**config.mk**
```make
export PLATFORM = asap7
export DESIGN_NAME = cdc_byte_deframer
export DESIGN_NICKNAME = d
export VERILOG_FILES = /design/src/rtl/cdc_deframer_pkg.sv /design/src/rtl/deframer_timeout.sv /design/src/rtl/cdc_byte_deframer.sv
export SDC_FILE = /design/constraint.sdc
export NUM_CORES = 1
export LEC_CHECK = 0
export ABC_AREA = 1
export BUFFER_PORTS_ARGS = -buffer_cell BUFx2_ASAP7_75t_R
export CORE_ASPECT_RATIO = 1.75
export CORE_MARGIN = 3
export CORE_UTILIZATION = 58
export CORNER = BC
export DETAILED_ROUTE_END_ITERATION = 12
export PLACE_DENSITY_LB_ADDON = 0.2
export SLEW_MARGIN = 20
export SYNTH_ARGS = -nofsm -noshare
export SYNTH_HDL_FRONTEND = slang
export SYNTH_SLANG_ARGS = --single-unit
export TNS_END_PERCENT = 20
```
**constraint.sdc**
```tcl
# times in ps, capacitances in fF
create_clock -name rd_clk -period 500 [get_ports rd_clk]
set_input_delay 100 -clock rd_clk [delete_from_list [all_inputs] [get_ports rd_clk]]
set_output_delay 100 -clock rd_clk [all_outputs]
set_load 1 [all_outputs]
```
**src/rtl/cdc_deframer_pkg.sv**
```systemverilog
// Shared constants for the CDC byte deframer: parser state encoding, default sync word, widths.
package cdc_deframer_pkg;

  typedef enum logic [2:0] {
    ST_IDLE = 3'd0,
    ST_S1   = 3'd1,
    ST_LEN  = 3'd2,
    ST_PAY  = 3'd3,
    ST_CSUM = 3'd4
  } state_e;

  localparam logic [7:0]  SYNC0_DEF = 8'hA5;
  localparam logic [7:0]  SYNC1_DEF = 8'h5A;
  localparam int unsigned CSUM_W    = 8;
  localparam int unsigned ERR_CNT_W = 16;

endpackage

```
**src/rtl/deframer_timeout.sv**
```systemverilog
// Inactivity watchdog: counts idle cycles while a frame is open and flags the cycle the limit is hit.
module deframer_timeout #(
  parameter int unsigned TIMEOUT = 255
) (
  input  logic clk,
  input  logic rst,
  input  logic active_i,
  input  logic clr_i,
  output logic expire_c
);

  localparam int unsigned CW = $clog2(TIMEOUT + 1);

  logic [CW-1:0] cnt_q;
  logic [CW-1:0] cnt_d;

  // A byte arriving in the limit cycle clears the count instead of expiring.
  assign expire_c = active_i && !clr_i && (cnt_q == CW'(TIMEOUT - 1));

  always_comb begin
    cnt_d = cnt_q + CW'(1);
    if (!active_i || clr_i || expire_c) begin
      cnt_d = '0;
    end
  end

  always_ff @(posedge clk or posedge rst) begin
    if (rst) begin
      cnt_q <= '0;
    end else begin
      cnt_q <= cnt_d;
    end
  end

endmodule

```
**src/rtl/cdc_byte_deframer.sv**
```systemverilog
// Sync-word hunting deframer on the CDC FIFO read side: re-emits payload with SOF/EOF markers and
// a per-frame ok/err verdict (XOR checksum over length and payload).
module cdc_byte_deframer
  import cdc_deframer_pkg::*;
#(
  parameter logic [7:0]  SYNC0   = SYNC0_DEF,
  parameter logic [7:0]  SYNC1   = SYNC1_DEF,
  parameter int unsigned MAX_LEN = 64,
  parameter int unsigned TIMEOUT = 255
) (
  input  logic        rd_clk,
  input  logic        rst,
  input  logic [7:0]  in_dat,
  input  logic        in_vd,
  output logic [7:0]  out_dat,
  output logic        out_vd,
  output logic        out_sof,
  output logic        out_eof,
  output logic        frm_ok,
  output logic        frm_err,
  output logic [15:0] err_cnt,
  output logic        busy
);

  state_e               state_q;
  logic [7:0]           len_q;
  logic [7:0]           rem_q;
  logic [CSUM_W-1:0]    acc_q;
  logic [7:0]           out_dat_q;
  logic                 out_vd_q;
  logic                 out_sof_q;
  logic                 out_eof_q;
  logic                 frm_ok_q;
  logic                 frm_err_q;
  logic [ERR_CNT_W-1:0] err_cnt_q;
  logic                 busy_q;

  logic active_c;
  logic tmo_c;
  logic bad_len_c;
  logic ok_c;
  logic err_c;

  assign active_c  = (state_q != ST_IDLE);
  assign bad_len_c = (in_dat == 8'd0) || (in_dat > 8'(MAX_LEN));
  assign ok_c      = in_vd && (state_q == ST_CSUM) && (in_dat == acc_q);
  // A lost sync word (timeout in S1) is not a frame, so it never counts as an error.
  assign err_c     = (tmo_c && (state_q != ST_S1))
                  || (in_vd && (state_q == ST_LEN)  && bad_len_c)
                  || (in_vd && (state_q == ST_CSUM) && (in_dat != acc_q));

  deframer_timeout #(
    .TIMEOUT (TIMEOUT)
  ) u_tmo (
    .clk      (rd_clk),
    .rst      (rst),
    .active_i (active_c),
    .clr_i    (in_vd),
    .expire_c (tmo_c)
  );

  always_ff @(posedge rd_clk or posedge rst) begin
    if (rst) begin
      state_q   <= ST_IDLE;
      len_q     <= '0;
      rem_q     <= '0;
      acc_q     <= '0;
      out_dat_q <= '0;
      out_vd_q  <= 1'b0;
      out_sof_q <= 1'b0;
      out_eof_q <= 1'b0;
      frm_ok_q  <= 1'b0;
      frm_err_q <= 1'b0;
      err_cnt_q <= '0;
      busy_q    <= 1'b0;
    end else begin
      out_vd_q  <= 1'b0;
      out_sof_q <= 1'b0;
      out_eof_q <= 1'b0;
      frm_ok_q  <= ok_c;
      frm_err_q <= err_c;
      if (err_c && (err_cnt_q != '1)) begin
        err_cnt_q <= err_cnt_q + ERR_CNT_W'(1);
      end
      if (tmo_c) begin
        state_q <= ST_IDLE;
        busy_q  <= 1'b0;
      end else if (in_vd) begin
        unique case (state_q)
          ST_IDLE: begin
            if (in_dat == SYNC0) begin
              state_q <= ST_S1;
              busy_q  <= 1'b1;
            end
          end
          ST_S1: begin
            if (in_dat == SYNC1) begin
              state_q <= ST_LEN;
            end else if (in_dat != SYNC0) begin
              state_q <= ST_IDLE;
              busy_q  <= 1'b0;
            end
          end
          ST_LEN: begin
            len_q <= in_dat;
            rem_q <= in_dat;
            acc_q <= in_dat;
            if (bad_len_c) begin
              state_q <= ST_IDLE;
              busy_q  <= 1'b0;
            end else begin
              state_q <= ST_PAY;
            end
          end
          ST_PAY: begin
            out_dat_q <= in_dat;
            out_vd_q  <= 1'b1;
            out_sof_q <= (rem_q == len_q);
            out_eof_q <= (rem_q == 8'd1);
            acc_q     <= acc_q ^ in_dat;
            rem_q     <= rem_q - 8'd1;
            if (rem_q == 8'd1) begin
              state_q <= ST_CSUM;
            end
          end
          ST_CSUM: begin
            state_q <= ST_IDLE;
            busy_q  <= 1'b0;
          end
          default: begin
            state_q <= ST_IDLE;
            busy_q  <= 1'b0;
          end
        endcase
      end
    end
  end

  assign out_dat = out_dat_q;
  assign out_vd  = out_vd_q;
  assign out_sof = out_sof_q;
  assign out_eof = out_eof_q;
  assign frm_ok  = frm_ok_q;
  assign frm_err = frm_err_q;
  assign err_cnt = err_cnt_q;
  assign busy    = busy_q;

endmodule
```
==> impl_results.md, run 1 <==
* Origin of the critical flop-to-flop path: state_q[1]$_DFFE_PP0P_
* Most crowded layer after global routing: M3
* Final wirelength at roughly 1200 um
* Flop2flop setup slack at 183 ps
* CTS resizes at 0
* Final setup TNS at 0 ps
* Worst-Skew Late Latency at 47 ps
* CP startpoint kind: register
* Largest family of logic cells by synthesized area: simple AND/OR/NAND/NOR gates
* DR WL/cell at 1.79 um
* Status: finished clean
* Worst Skew at ~3.3 ps
* Async set-reset flop share out of synthesis at 100%
* Primary FF master, synth: DFFASRHQNx1
* First DRT Iteration DRCs at 91
* Cell area after synthesis at 62.3 um2
* Critical path fanouts, max at 18
* Post-CTS setup buffer count at 0
* Compound-Gate Fraction of Synth Area at roughly 15%
* Slew @ Worst Pin at 253 ps
* Final #Nets at 578
* Hold path depth at 1
* Final setup fails at 0
* Syn Area/Cell at approximately 0.13 um2
* Post-synthesis adder-cell area fraction at 0%
* Bufs and invs on worst path at 3
* Post-route insts no fill at 670
* Total CTS buffers at 9
* Die Wd at 13.8 um
* Placer Congestion at roughly 0.57
* DRC at 0
* H-Tree Depth at 3
* TritonCTS clock tree: built
* Reg2Reg Capture Point: rem_q[7]$_DFFE_PP0P_
* Filler cell count at between 500 and 600
* LEAKAGE at roughly 35 nW
* Clock-pin slew on the worst setup and hold paths at between 15 and 20 ps
* Clk sinks at 65
* Crit-path max cell delay at ~71 ps
* Slowest-stage cell, CP: AND3x1
* VDD IR max at between 0.003 and 0.004 V
* Synthesized flop and latch total at between 60 and 70
* Fmax at 3150 MHz
* Total GRT Usage at ~5.4%
* Crit Path Category: register to register
* Initial DRT Pass Iterations at 3
* Post-synthesis sequential area ratio at a little under 40%
* CTS max path bufs at 2
* Count of cell types in the netlist at 38
* Antenna Nets Post-Route at 0
* Finished Core Util at 69.6%
* N_diodes at 0
* Cells after synthesis at between 400 and 500
* Hold EP: err_cnt[15]$_DFFE_PP0P_
* Worst min path class: register to register
* GR Overflow Total at 0
* Max-Cap Viols at 0
* Unrepaired setup endpoints after global routing: no
* Period utilization at between 60% and 70%
* CP endpoint kind: register
* Vias in the first global route at approximately 3,900
* Pin count of the biggest net entering global routing at 66
* Starting Density at approximately three fifths
* Root Buffer: BUFx4
* Worst EP required at roughly 530 ps
* Synth warn at 1
* Top Ports at 41
* Fin. Hold Viols at 0
* Critical-path cell list: INVx2 > AND3x1 > INVx2 > AO21x1 > INVx2 > AO21x1 > AND2x2
* Simple-gate portion of the synthesized area at ~30%
* Hold buffers post-CTS at 0
* Min-delay src: err_cnt[15]$_DFFE_PP0P_
* Slew margin rel. at 21.1%
* Via count at around 4,000
* Crit path top cell by count: INVx2
* DP Wirelength at roughly 1000 um
* CP top delay family: simple AND/OR/NAND/NOR gates
* Critical path arrival at around 350 ps
* Post-placement cell count at ~650
* Core area at 103 um2
* DIE AREA at between 200 and 300 um2
* Port Buffers at 40
* Die height at slightly below 20 um
* First-pass GRT wire length at between 1500 and 2000 um
* Post-layout minimum cycle time at 317 ps
* Reg2reg path depth at 7
* M3 GRT Util at between 10% and 20%
* Slew Limit Fails at 0
* Vias per inst at about 6
* GR Layer Usage M4 at under 10%
* Share of cells above drive strength 1 at 22.4%
* GR Util M2 at under 10%
* Xor and xnor area share after synthesis at 7.55%
* Pwr Density at 13,600 nW/um2
* Num rows at 49
* Area growth, synth to finish at 14.8%
-- where the power goes --
part / total (W) / internal [W] / switching, W
sequential: 0.000350 / 0.000276 / 0.0000742
combinational: 0.000464 / 0.000212 / 0.000252
clock: 0.000161 / 0.0000866 / 0.0000742
-- how the worst max path moves through the flow --
stage / slack [ps] / from / cells after the start / end
floorplan: 246 / in_dat[0] / 10 / err_cnt[10]$_DFFE_PP0P_
global placement: 192 / state_q[1]$_DFFE_PP0P_ / 7 / rem_q[7]$_DFFE_PP0P_
detailed placement: 187 / state_q[1]$_DFFE_PP0P_ / 7 / rem_q[7]$_DFFE_PP0P_
CTS: 184 / state_q[1]$_DFFE_PP0P_ / 7 / rem_q[7]$_DFFE_PP0P_
global route: 174 / state_q[1]$_DFFE_PP0P_ / 7 / rem_q[7]$_DFFE_PP0P_
finish: 183 / state_q[1]$_DFFE_PP0P_ / 7 / rem_q[7]$_DFFE_PP0P_
-- layout by cell type (no fill, tap or decap), types with 2 or more instances in the layout --
cell | netlist | routed
NAND2x1 | 74 | 74
INVx1 | 70 | 69
DFFASRHQNx1 | 65 | 65
TIEHIx1 | 1 | 65
NOR2x1 | 63 | 63
BUFx2 | 8 | 40
AO21x1 | 23 | 23
AOI21x1 | 21 | 21
XOR2x2 | 20 | 20
OAI21x1 | 18 | 18
AND2x2 | 13 | 13
AND3x1 | 12 | 12
AOI22x1 | 11 | 11
INVx2 | 9 | 10
BUFx4 | 0 | 9
OA21x2 | 7 | 7
NAND3x1 | 5 | 5
INVx3 | 3 | 5
XNOR2x2 | 5 | 5
OR4x1 | 4 | 4
NOR2x2 | 4 | 4
NOR3x1 | 3 | 3
OR2x2 | 3 | 3
XNOR2x1 | 3 | 3
AND4x1 | 3 | 3
BUFx8 | 0 | 3
NAND2x2 | 2 | 2
NAND3x2 | 2 | 2
-- flip-flops by register name (all words and copies together) (netlist names) --
signal and flops:
err_cnt 16, acc_q 8, len_q 8, out_dat 8
rem_q 8, u_tmo.cnt_q 8, state_q 3, busy 1
frm_err 1, frm_ok 1, out_eof 1, out_sof 1
out_vd 1
-- cell families after synthesis --
group,after synthesis
buf+inv,96
xor+xnor,29
other cells,1
compound gates,83
flops,65
simple gates,191
-- per-layer routing --
layer / routed length (um) / vias to the layer above / part of all wire (%)
M6: 0 / 0 / 0
M2: 380 / 2242 / 32
M1: - / 1567 / -
M5: 40 / 0 / 3.3
M3: 681 / 171 / 57
M4: 94 / 31 / 7.9
M7: 0 / - / 0
-- through the flow --
stage / instance area, um2 / setup WS, ps / total power (W) / hold slack, ps
final: 71.6 / 183 / 0.000974 / 42.2
after floorplan: 65.1 / 246 / 0.000750 / 39.7
after detailed placement: 69.6 / 187 / 0.000820 / 42.2
after global routing: 71.6 / 174 / 0.00101 / 44.0
after global placement: 69.6 / 192 / 0.000812 / 41.0
after CTS: 71.6 / 184 / 0.000978 / 42.4
-- synth_stat cells (2+ instances only) --
cell type | count | share of area [%]
NOR2x2 | 4 | 0.94
OR2x2 | 3 | 0.42
BUFx3 | 2 | 0.28
XOR2x2 | 20 | 5.1
AND3x1 | 12 | 1.7
INVx3 | 3 | 0.35
INVx1 | 70 | 4.9
DFFASRHQNx1 | 65 | 40
OR4x1 | 4 | 0.65
BUFx2 | 8 | 0.94
INVx2 | 9 | 0.84
AOI22x1 | 11 | 2.6
AO21x1 | 23 | 3.2
NAND2x2 | 2 | 0.47
AND2x2 | 13 | 1.8
OA21x2 | 7 | 1.1
NAND3x1 | 5 | 1.3
AOI21x1 | 21 | 3.9
XNOR2x2 | 5 | 1.3
NAND2x1 | 74 | 10
XNOR2x1 | 3 | 0.84
NAND3x2 | 2 | 0.94
NOR3x1 | 3 | 0.77
AND4x1 | 3 | 0.49
OAI21x1 | 18 | 3.4
NOR2x1 | 63 | 8.8
-- layout make-up --
type	instances	area, um2	area share (%)
Sequential cell	65	24.6	34.4
Tie cell	65	2.84	3.97
Inverter	83	3.91	5.46
Clock inverter	3	0.248	0.346
Tap cell	98	2.86	3.99
Timing Repair Buffer	40	2.92	4.07
Clock buffer	13	1.68	2.34
Multi-Input combinational cell	303	32.5	45.4
(Power assumes the default switching activity.)
==> run 2: changes to the inputs <==
CORE_UTILIZATION = 55   (was 58)
clock period = 270 ps   (was 500 ps; I/O delays follow)
==> run 2 against run 1 <==
Against the previous run: final area increased by 0.88%; utilization decreased by 4.0 points; fmax increased by 33%; critical endpoint is now err_cnt[7]$_DFFE_PP0P_.
==> impl_results.md, run 2 (same netlist as run 1, synthesis figures left out) <==
* Reg2reg path depth at 8
* Port Buffers at 40
* Internal Power at 0.00107 W
* Status: finished clean
* DIE AREA at 282 um2
* TritonCTS clock tree: built
* DP Wirelength at approximately 1100 um
* Pin count of the biggest net entering global routing at 42
* Antenna Nets Post-Route at 0
* Die Wd at around 14 um
* Via count at ~4,000
* Area growth, synth to finish at 15.8%
* Combinational Power Share at a little under half
* CP endpoint kind: register
* Origin of the critical flop-to-flop path: state_q[2]$_DFFE_PP0P_
* H-Tree Depth at 3
* Worst min path class: input pin to asynchronous set/reset pin
* Share of cells above drive strength 1 at a little under a quarter
* Worst Skew at about 3 ps
* Vias per inst at approximately 5.9
* Switching pwr at approximately 0.00074 W
* Final wirelength at roughly 1300 um
* Sw frac at 40.7%
* Max-Cap Viols at 0
* Final #Nets at 583
* Commonest cells after routing, fill and taps aside: NAND2x1, INVx1, DFFASRHQNx1, TIEHIx1, NOR2x1
* DR WL/cell at 1.89 um
* N_diodes at 0
* Final setup fails at 0
* Placer Congestion at 0.546
* GR Overflow Total at 0
* Num rows at between 50 and 60
* Final setup TNS at 0 ps
* DRC at 0
* Die height at approximately 20 um
* Reg power frac at a little over a third
* CTS resizes at 0
* Crit Path Category: register to register
* Slew Limit Fails at 0
* Post-placement cell count at ~660
* First-pass GRT wire length at ~2000 um
* Critical path fanouts, max at 18
* CP startpoint: state_q[2]$_DFFE_PP0P_
* Starting Density at 56.7%
* LEAKAGE at 35.6 nW
* Clock-pin slew on the worst setup and hold paths at between 15 and 20 ps
* Vias in the first global route at 3,970
* CP startpoint kind: register
* Total CTS buffers at 9
* Post-CTS setup buffer count at 0
* Fmax at 4200 MHz
* Clock power frac at between 10% and 20%
* Top Ports at between 40 and 50
* Initial DRT Pass Iterations at 4
* Post-route insts no fill at 678
* Max reg flops at 16
* Post-layout minimum cycle time at between 200 and 250 ps
* Reg2Reg Capture Point: err_cnt[7]$_DFFE_PP0P_
* Fin. Hold Viols at 0
* Core area at approximately 110 um2
* Critical path arrival at ~270 ps
* Period utilization at about nine tenths
* Root Buffer: BUFx4
* Total GRT Usage at ~5.6%
* Unrepaired setup endpoints after global routing: no
* CTS max path bufs at 2
* Flop2flop setup slack at ~32 ps
* Worst EP required at about 300 ps
* Pwr Density at between 20,000 and 30,000 nW/um2
* Hold buffers post-CTS at 0
* CP Capture Point: err_cnt[7]$_DFFE_PP0P_
* Slew margin rel. at a little under three quarters
* Clk sinks at 65
* First DRT Iteration DRCs at 69
* Slew @ Worst Pin at about 90 ps
* Most common cell after layout, fill and taps aside: NAND2x1
* VDD IR max at between 0.005 and 0.006 V
* Worst-Skew Late Latency at roughly 46 ps
## run 2: layer usage
layer,GRT usage (%),wire (um),vias up
M2,9.23,373,2236
M3,13.6,761,172
M1,-,-,1577
M6,0,0,0
M5,2.09,58,0
M4,1.69,85,35
M7,0,0,-
## run 2: worst min-delay path by stage
stage	from	endpoint	slack, ps	cells after the start
floorplan	err_cnt[15]$_DFFE_PP0P_	err_cnt[15]$_DFFE_PP0P_	40	1
global placement	err_cnt[15]$_DFFE_PP0P_	err_cnt[15]$_DFFE_PP0P_	41	1
detailed placement	acc_q[2]$_DFFE_PP0P_	acc_q[2]$_DFFE_PP0P_	42	1
CTS	rst	acc_q[0]$_DFFE_PP0P_	22	2
global route	rst	out_vd$_DFF_PP0_	20	2
finish	rst	out_vd$_DFF_PP0_	22	2
## run 2: critical path, stage by stage (launching register included)
cell	delay, ps
DFFASRHQNx1	55
NAND2x1	26
NOR2x1	15
AND2x4	29
OAI21x1	16
NAND2x2	17
OAI21x1	34
NAND2x1	12
NAND2x1	12
## run 2: final cells by class
cell class                      instances  area (um2)
Fill cell                             624        37.8
Multi-Input combinational cell        303        32.5
Sequential cell                        65        24.6
Inverter                               83        3.91
Timing Repair Buffer                   45        3.47
Tap cell                              102        2.97
Tie cell                               65        2.84
Clock buffer                           14        1.81
Clock inverter                          1      0.0729
## run 2: metrics by stage
| stage | setup WS (ps) | cell area, um2 | power, W | utilization, % | hold slack, ps |
|---|---|---|---|---|---|
| 6_report | 32.0 | 72.2 | 0.00181 | 65.6 | 22.2 |
| 4_1_cts | 36.3 | 72.2 | 0.00182 | 65.6 | 22.2 |
| 5_1_grt | 25.8 | 72.2 | 0.00188 | 65.6 | 19.9 |
| 2_1_floorplan | 61.5 | 65.1 | 0.00139 | - | 39.7 |
| 3_5_place_dp | 34.8 | 70.3 | 0.00153 | 63.9 | 41.9 |
| 3_3_place_gp | 37.7 | 70.3 | 0.00152 | 63.9 | 41.1 |
## run 2: power groups by stage
stage          clock, W  combinational (W)  sequential [W]
6_report       0.000293           0.000870        0.000649
5_1_grt        0.000310           0.000910        0.000656
4_1_cts        0.000299           0.000873        0.000649
3_5_place_dp          0           0.000870        0.000657
3_3_place_gp          0           0.000861        0.000655
2_1_floorplan         0           0.000764        0.000625
==> run 3: changes to the inputs <==
GPL_TIMING_DRIVEN = 0   (was default)
SYNTH_HIERARCHICAL = 1   (was default)
SYNTH_MINIMUM_KEEP_SIZE = 0   (was default)
==> run 3 against run 2 <==
Against the previous run: cell count increased by 3.7%; final area increased by 6.8%; wire length increased by 0.94%; sequential share of layout area decreased by 2.2 points.
==> impl_results.md, run 3 <==
* Status: finished clean
* Post-placement cell count at 680
* Port Buffers at 33
* LEAKAGE at 43.3 nW
* Reg2reg path depth at 14
* Routed wl M4 at approximately 65 um
* Root Buffer: BUFx4
* Count of cell types in the netlist at 33
* Cells after synthesis at 479
* Final #Nets at between 600 and 700
* Antenna Nets Post-Route at 0
* Slew Limit Fails at 0
* Cell area after synthesis at around 66 um2
* Switching pwr at approximately 0.00050 W
* Synthesized flop and latch total at 65
* Worst Skew at 3.26 ps
* Initial DRT Pass Iterations at 4
* VDD IR max at between 0.004 and 0.005 V
* Commonest cells after routing, fill and taps aside: NOR2x1, DFFASRHQNx1, TIEHIx1
* Starting Density at between 50 and 60%
* Primary FF master, synth: DFFASRHQNx1
* DP Wirelength at approximately 1100 um
* Clk sinks at between 60 and 70
* Critical path arrival at between 200 and 300 ps
* Final setup fails at 0
* Max reg flops at 16
* TritonCTS clock tree: built
* Final wirelength at between 1000 and 1500 um
* Post-layout minimum cycle time at around 260 ps
* Worst EP required at 303 ps
* Critical path fanouts, max at 10
* Synth top area share at a little under two fifths
* Pwr Density at around 17,000 nW/um2
* Area growth, synth to finish at 17.1%
* Clock power frac at a little over a fifth
* GR Overflow Total at 0
* Most common cell after layout, fill and taps aside: NOR2x1
* H-Tree Depth at 3
* M3 WL at around 800 um
* Share of cells above drive strength 1 at 28.7%
* Largest area contributor in the netlist: DFFASRHQNx1
* Unrepaired setup endpoints after global routing: no
* WL M2 at ~380 um
* Vias per inst at around 6
* First DRT Iteration DRCs at a little under 90
* Count leader, synth: NOR2x1
* Via count at 4,164
* DRC at 0
* Placer Congestion at ~0.54
* Num rows at 52
* Clock-pin slew on the worst setup and hold paths at roughly 16 ps
* Max-Cap Viols at 0
* CP startpoint kind: register
* DIE AREA at 292 um2
* Sw frac at a little under two fifths
* Syn Area/Cell at 0.138 um2
* Internal Power at a little over 0.0008 W
* N_diodes at 0
* DR WL/cell at ~1.8 um
* WHS at between 15 and 20 ps
* Fmax at 3810 MHz
* Pin count of the biggest net entering global routing at 31
* First-pass GRT wire length at approximately 2100 um
* CP endpoint kind: register
* Vias in the first global route at about 4,100
* Crit Path Category: register to register
* Slew @ Worst Pin at between 90 and 100 ps
* CTS max path bufs at 2
* Post-route insts no fill at around 700
* Hold buffers post-CTS at 0
* Total GRT Usage at 5.48%
* Largest cells by area after synthesis: DFFASRHQNx1, NOR2x1, NAND2x1
* Async set-reset flop share out of synthesis at between 90% and 100%
* Worst-Skew Late Latency at approximately 47 ps
* Fin. Hold Viols at 0
* Core area at ~120 um2
* Die Wd at between 10 and 15 um
* Synth top cells by count: NOR2x1, DFFASRHQNx1, NAND2x1
* Post-synthesis sequential area ratio at about 37%
* Slew margin rel. at between 60 and 70%
* Flop2flop setup slack at about 7.7 ps
* Total CTS buffers at 9
* Synth warn at 33
* Reg power frac at ~36%
* Finished Core Util at between 60% and 70%
* Period utilization at between 90% and 100%
* Die height at ~20 um
* Top Ports at 41
* Combinational Power Share at between 40% and 50%
* Worst min path class: input pin to asynchronous set/reset pin
## run 3: cell count changes after synthesis, moves of 6 or more
cell	delta
NAND2x2	+24
NOR2x1	+9
AO21x1	+7
OA21x2	+11
BUFx6f	+9
AND2x2	-6
INVx1	-15
AOI22x1	-6
NAND2x1	-15
NOR3x1	+6
## run 3: metal layers
metal	track usage, %	vias to the layer above	part of all wire, %
M5	1.79	0	4.1
M1	-	1645	-
M6	0	0	0
M3	14.0	152	62
M4	1.62	44	5.0
M7	0	-	0
M2	8.76	2323	29
## run 3: power by group through the flow
stage | Clock, W | Sequential (W) | Combinational, W
after floorplan | 0 | 0.000484 | 0.000452
after global placement | 0 | 0.000494 | 0.000516
after detailed placement | 0 | 0.000494 | 0.000522
after CTS | 0.000292 | 0.000478 | 0.000540
after global routing | 0.000302 | 0.000482 | 0.000574
final | 0.000289 | 0.000477 | 0.000548
## run 3: area by class of cell
class | instances | area [um2]
Clock buffer | 14 | 1.75
Tap cell | 104 | 3.03
Sequential cell | 65 | 24.6
Fill cell | 641 | 38.1
Buffer | 18 | 2.30
Multi-Input combinational cell | 324 | 35.6
Clock inverter | 1 | 0.0875
Tie cell | 65 | 2.84
Inverter | 70 | 3.46
Timing Repair Buffer | 42 | 3.43
## run 3: critical path: stages (launching register included)
cell and delay (ps):
DFFASRHQNx1 44, AND3x1 23, INVx1 10, INVx1 9, NOR2x1 11, AND2x2 18, BUFx6f 15, INVx5 10
AND3x4 24, NAND2x2 10, NAND2x2 11, BUFx6f 18, OA21x2 21, OAI21x1 10, NAND2x1 9
## run 3: cell families after synthesis
group / Yosys count / share of synthesized area, %
buffers and inverters: 88 / 8.70
XOR/XNOR: 30 / 7.48
other: 2 / 0.133
flip-flops: 65 / 37.4
AND/OR/NAND/NOR: 205 / 32.0
AO/OA/AOI/OAI: 89 / 14.3
## run 3: worst paths after layout
check / startpoint / to
setup / recovery: state_q[0]$_DFFE_PP0P_ / rem_q[1]$_DFFE_PP0P_
hold / removal: rst / u_tmo/cnt_q[5]$_DFF_PP0_
setup reg to reg: state_q[0]$_DFFE_PP0P_ / rem_q[1]$_DFFE_PP0P_
hold reg to reg: acc_q[5]$_DFFE_PP0P_ / acc_q[5]$_DFFE_PP0P_
max in group asynchronous: rst / err_cnt[7]$_DFFE_PP0P_
min in group rd_clk: in_dat[1] / rem_q[1]$_DFFE_PP0P_
## run 3: timing repair
item,CTS,global route
setup buffers,4,4
pin swaps,0,2
setup endpoints to repair,36,19
gates cloned,0,0
gates resized for setup,1,3
## run 3: stage by stage
step                TNS (ps)  setup slack (ps)  total power (W)  cell area, um2
floorplan                  0              2.72         0.000936            68.6
finish                     0              7.69          0.00131            77.1
detailed placement      -237             -17.8          0.00102            74.4
CTS                        0             0.250          0.00131            76.6
global route               0            0.0294          0.00136            77.1
global placement        -209             -16.7          0.00101            74.1
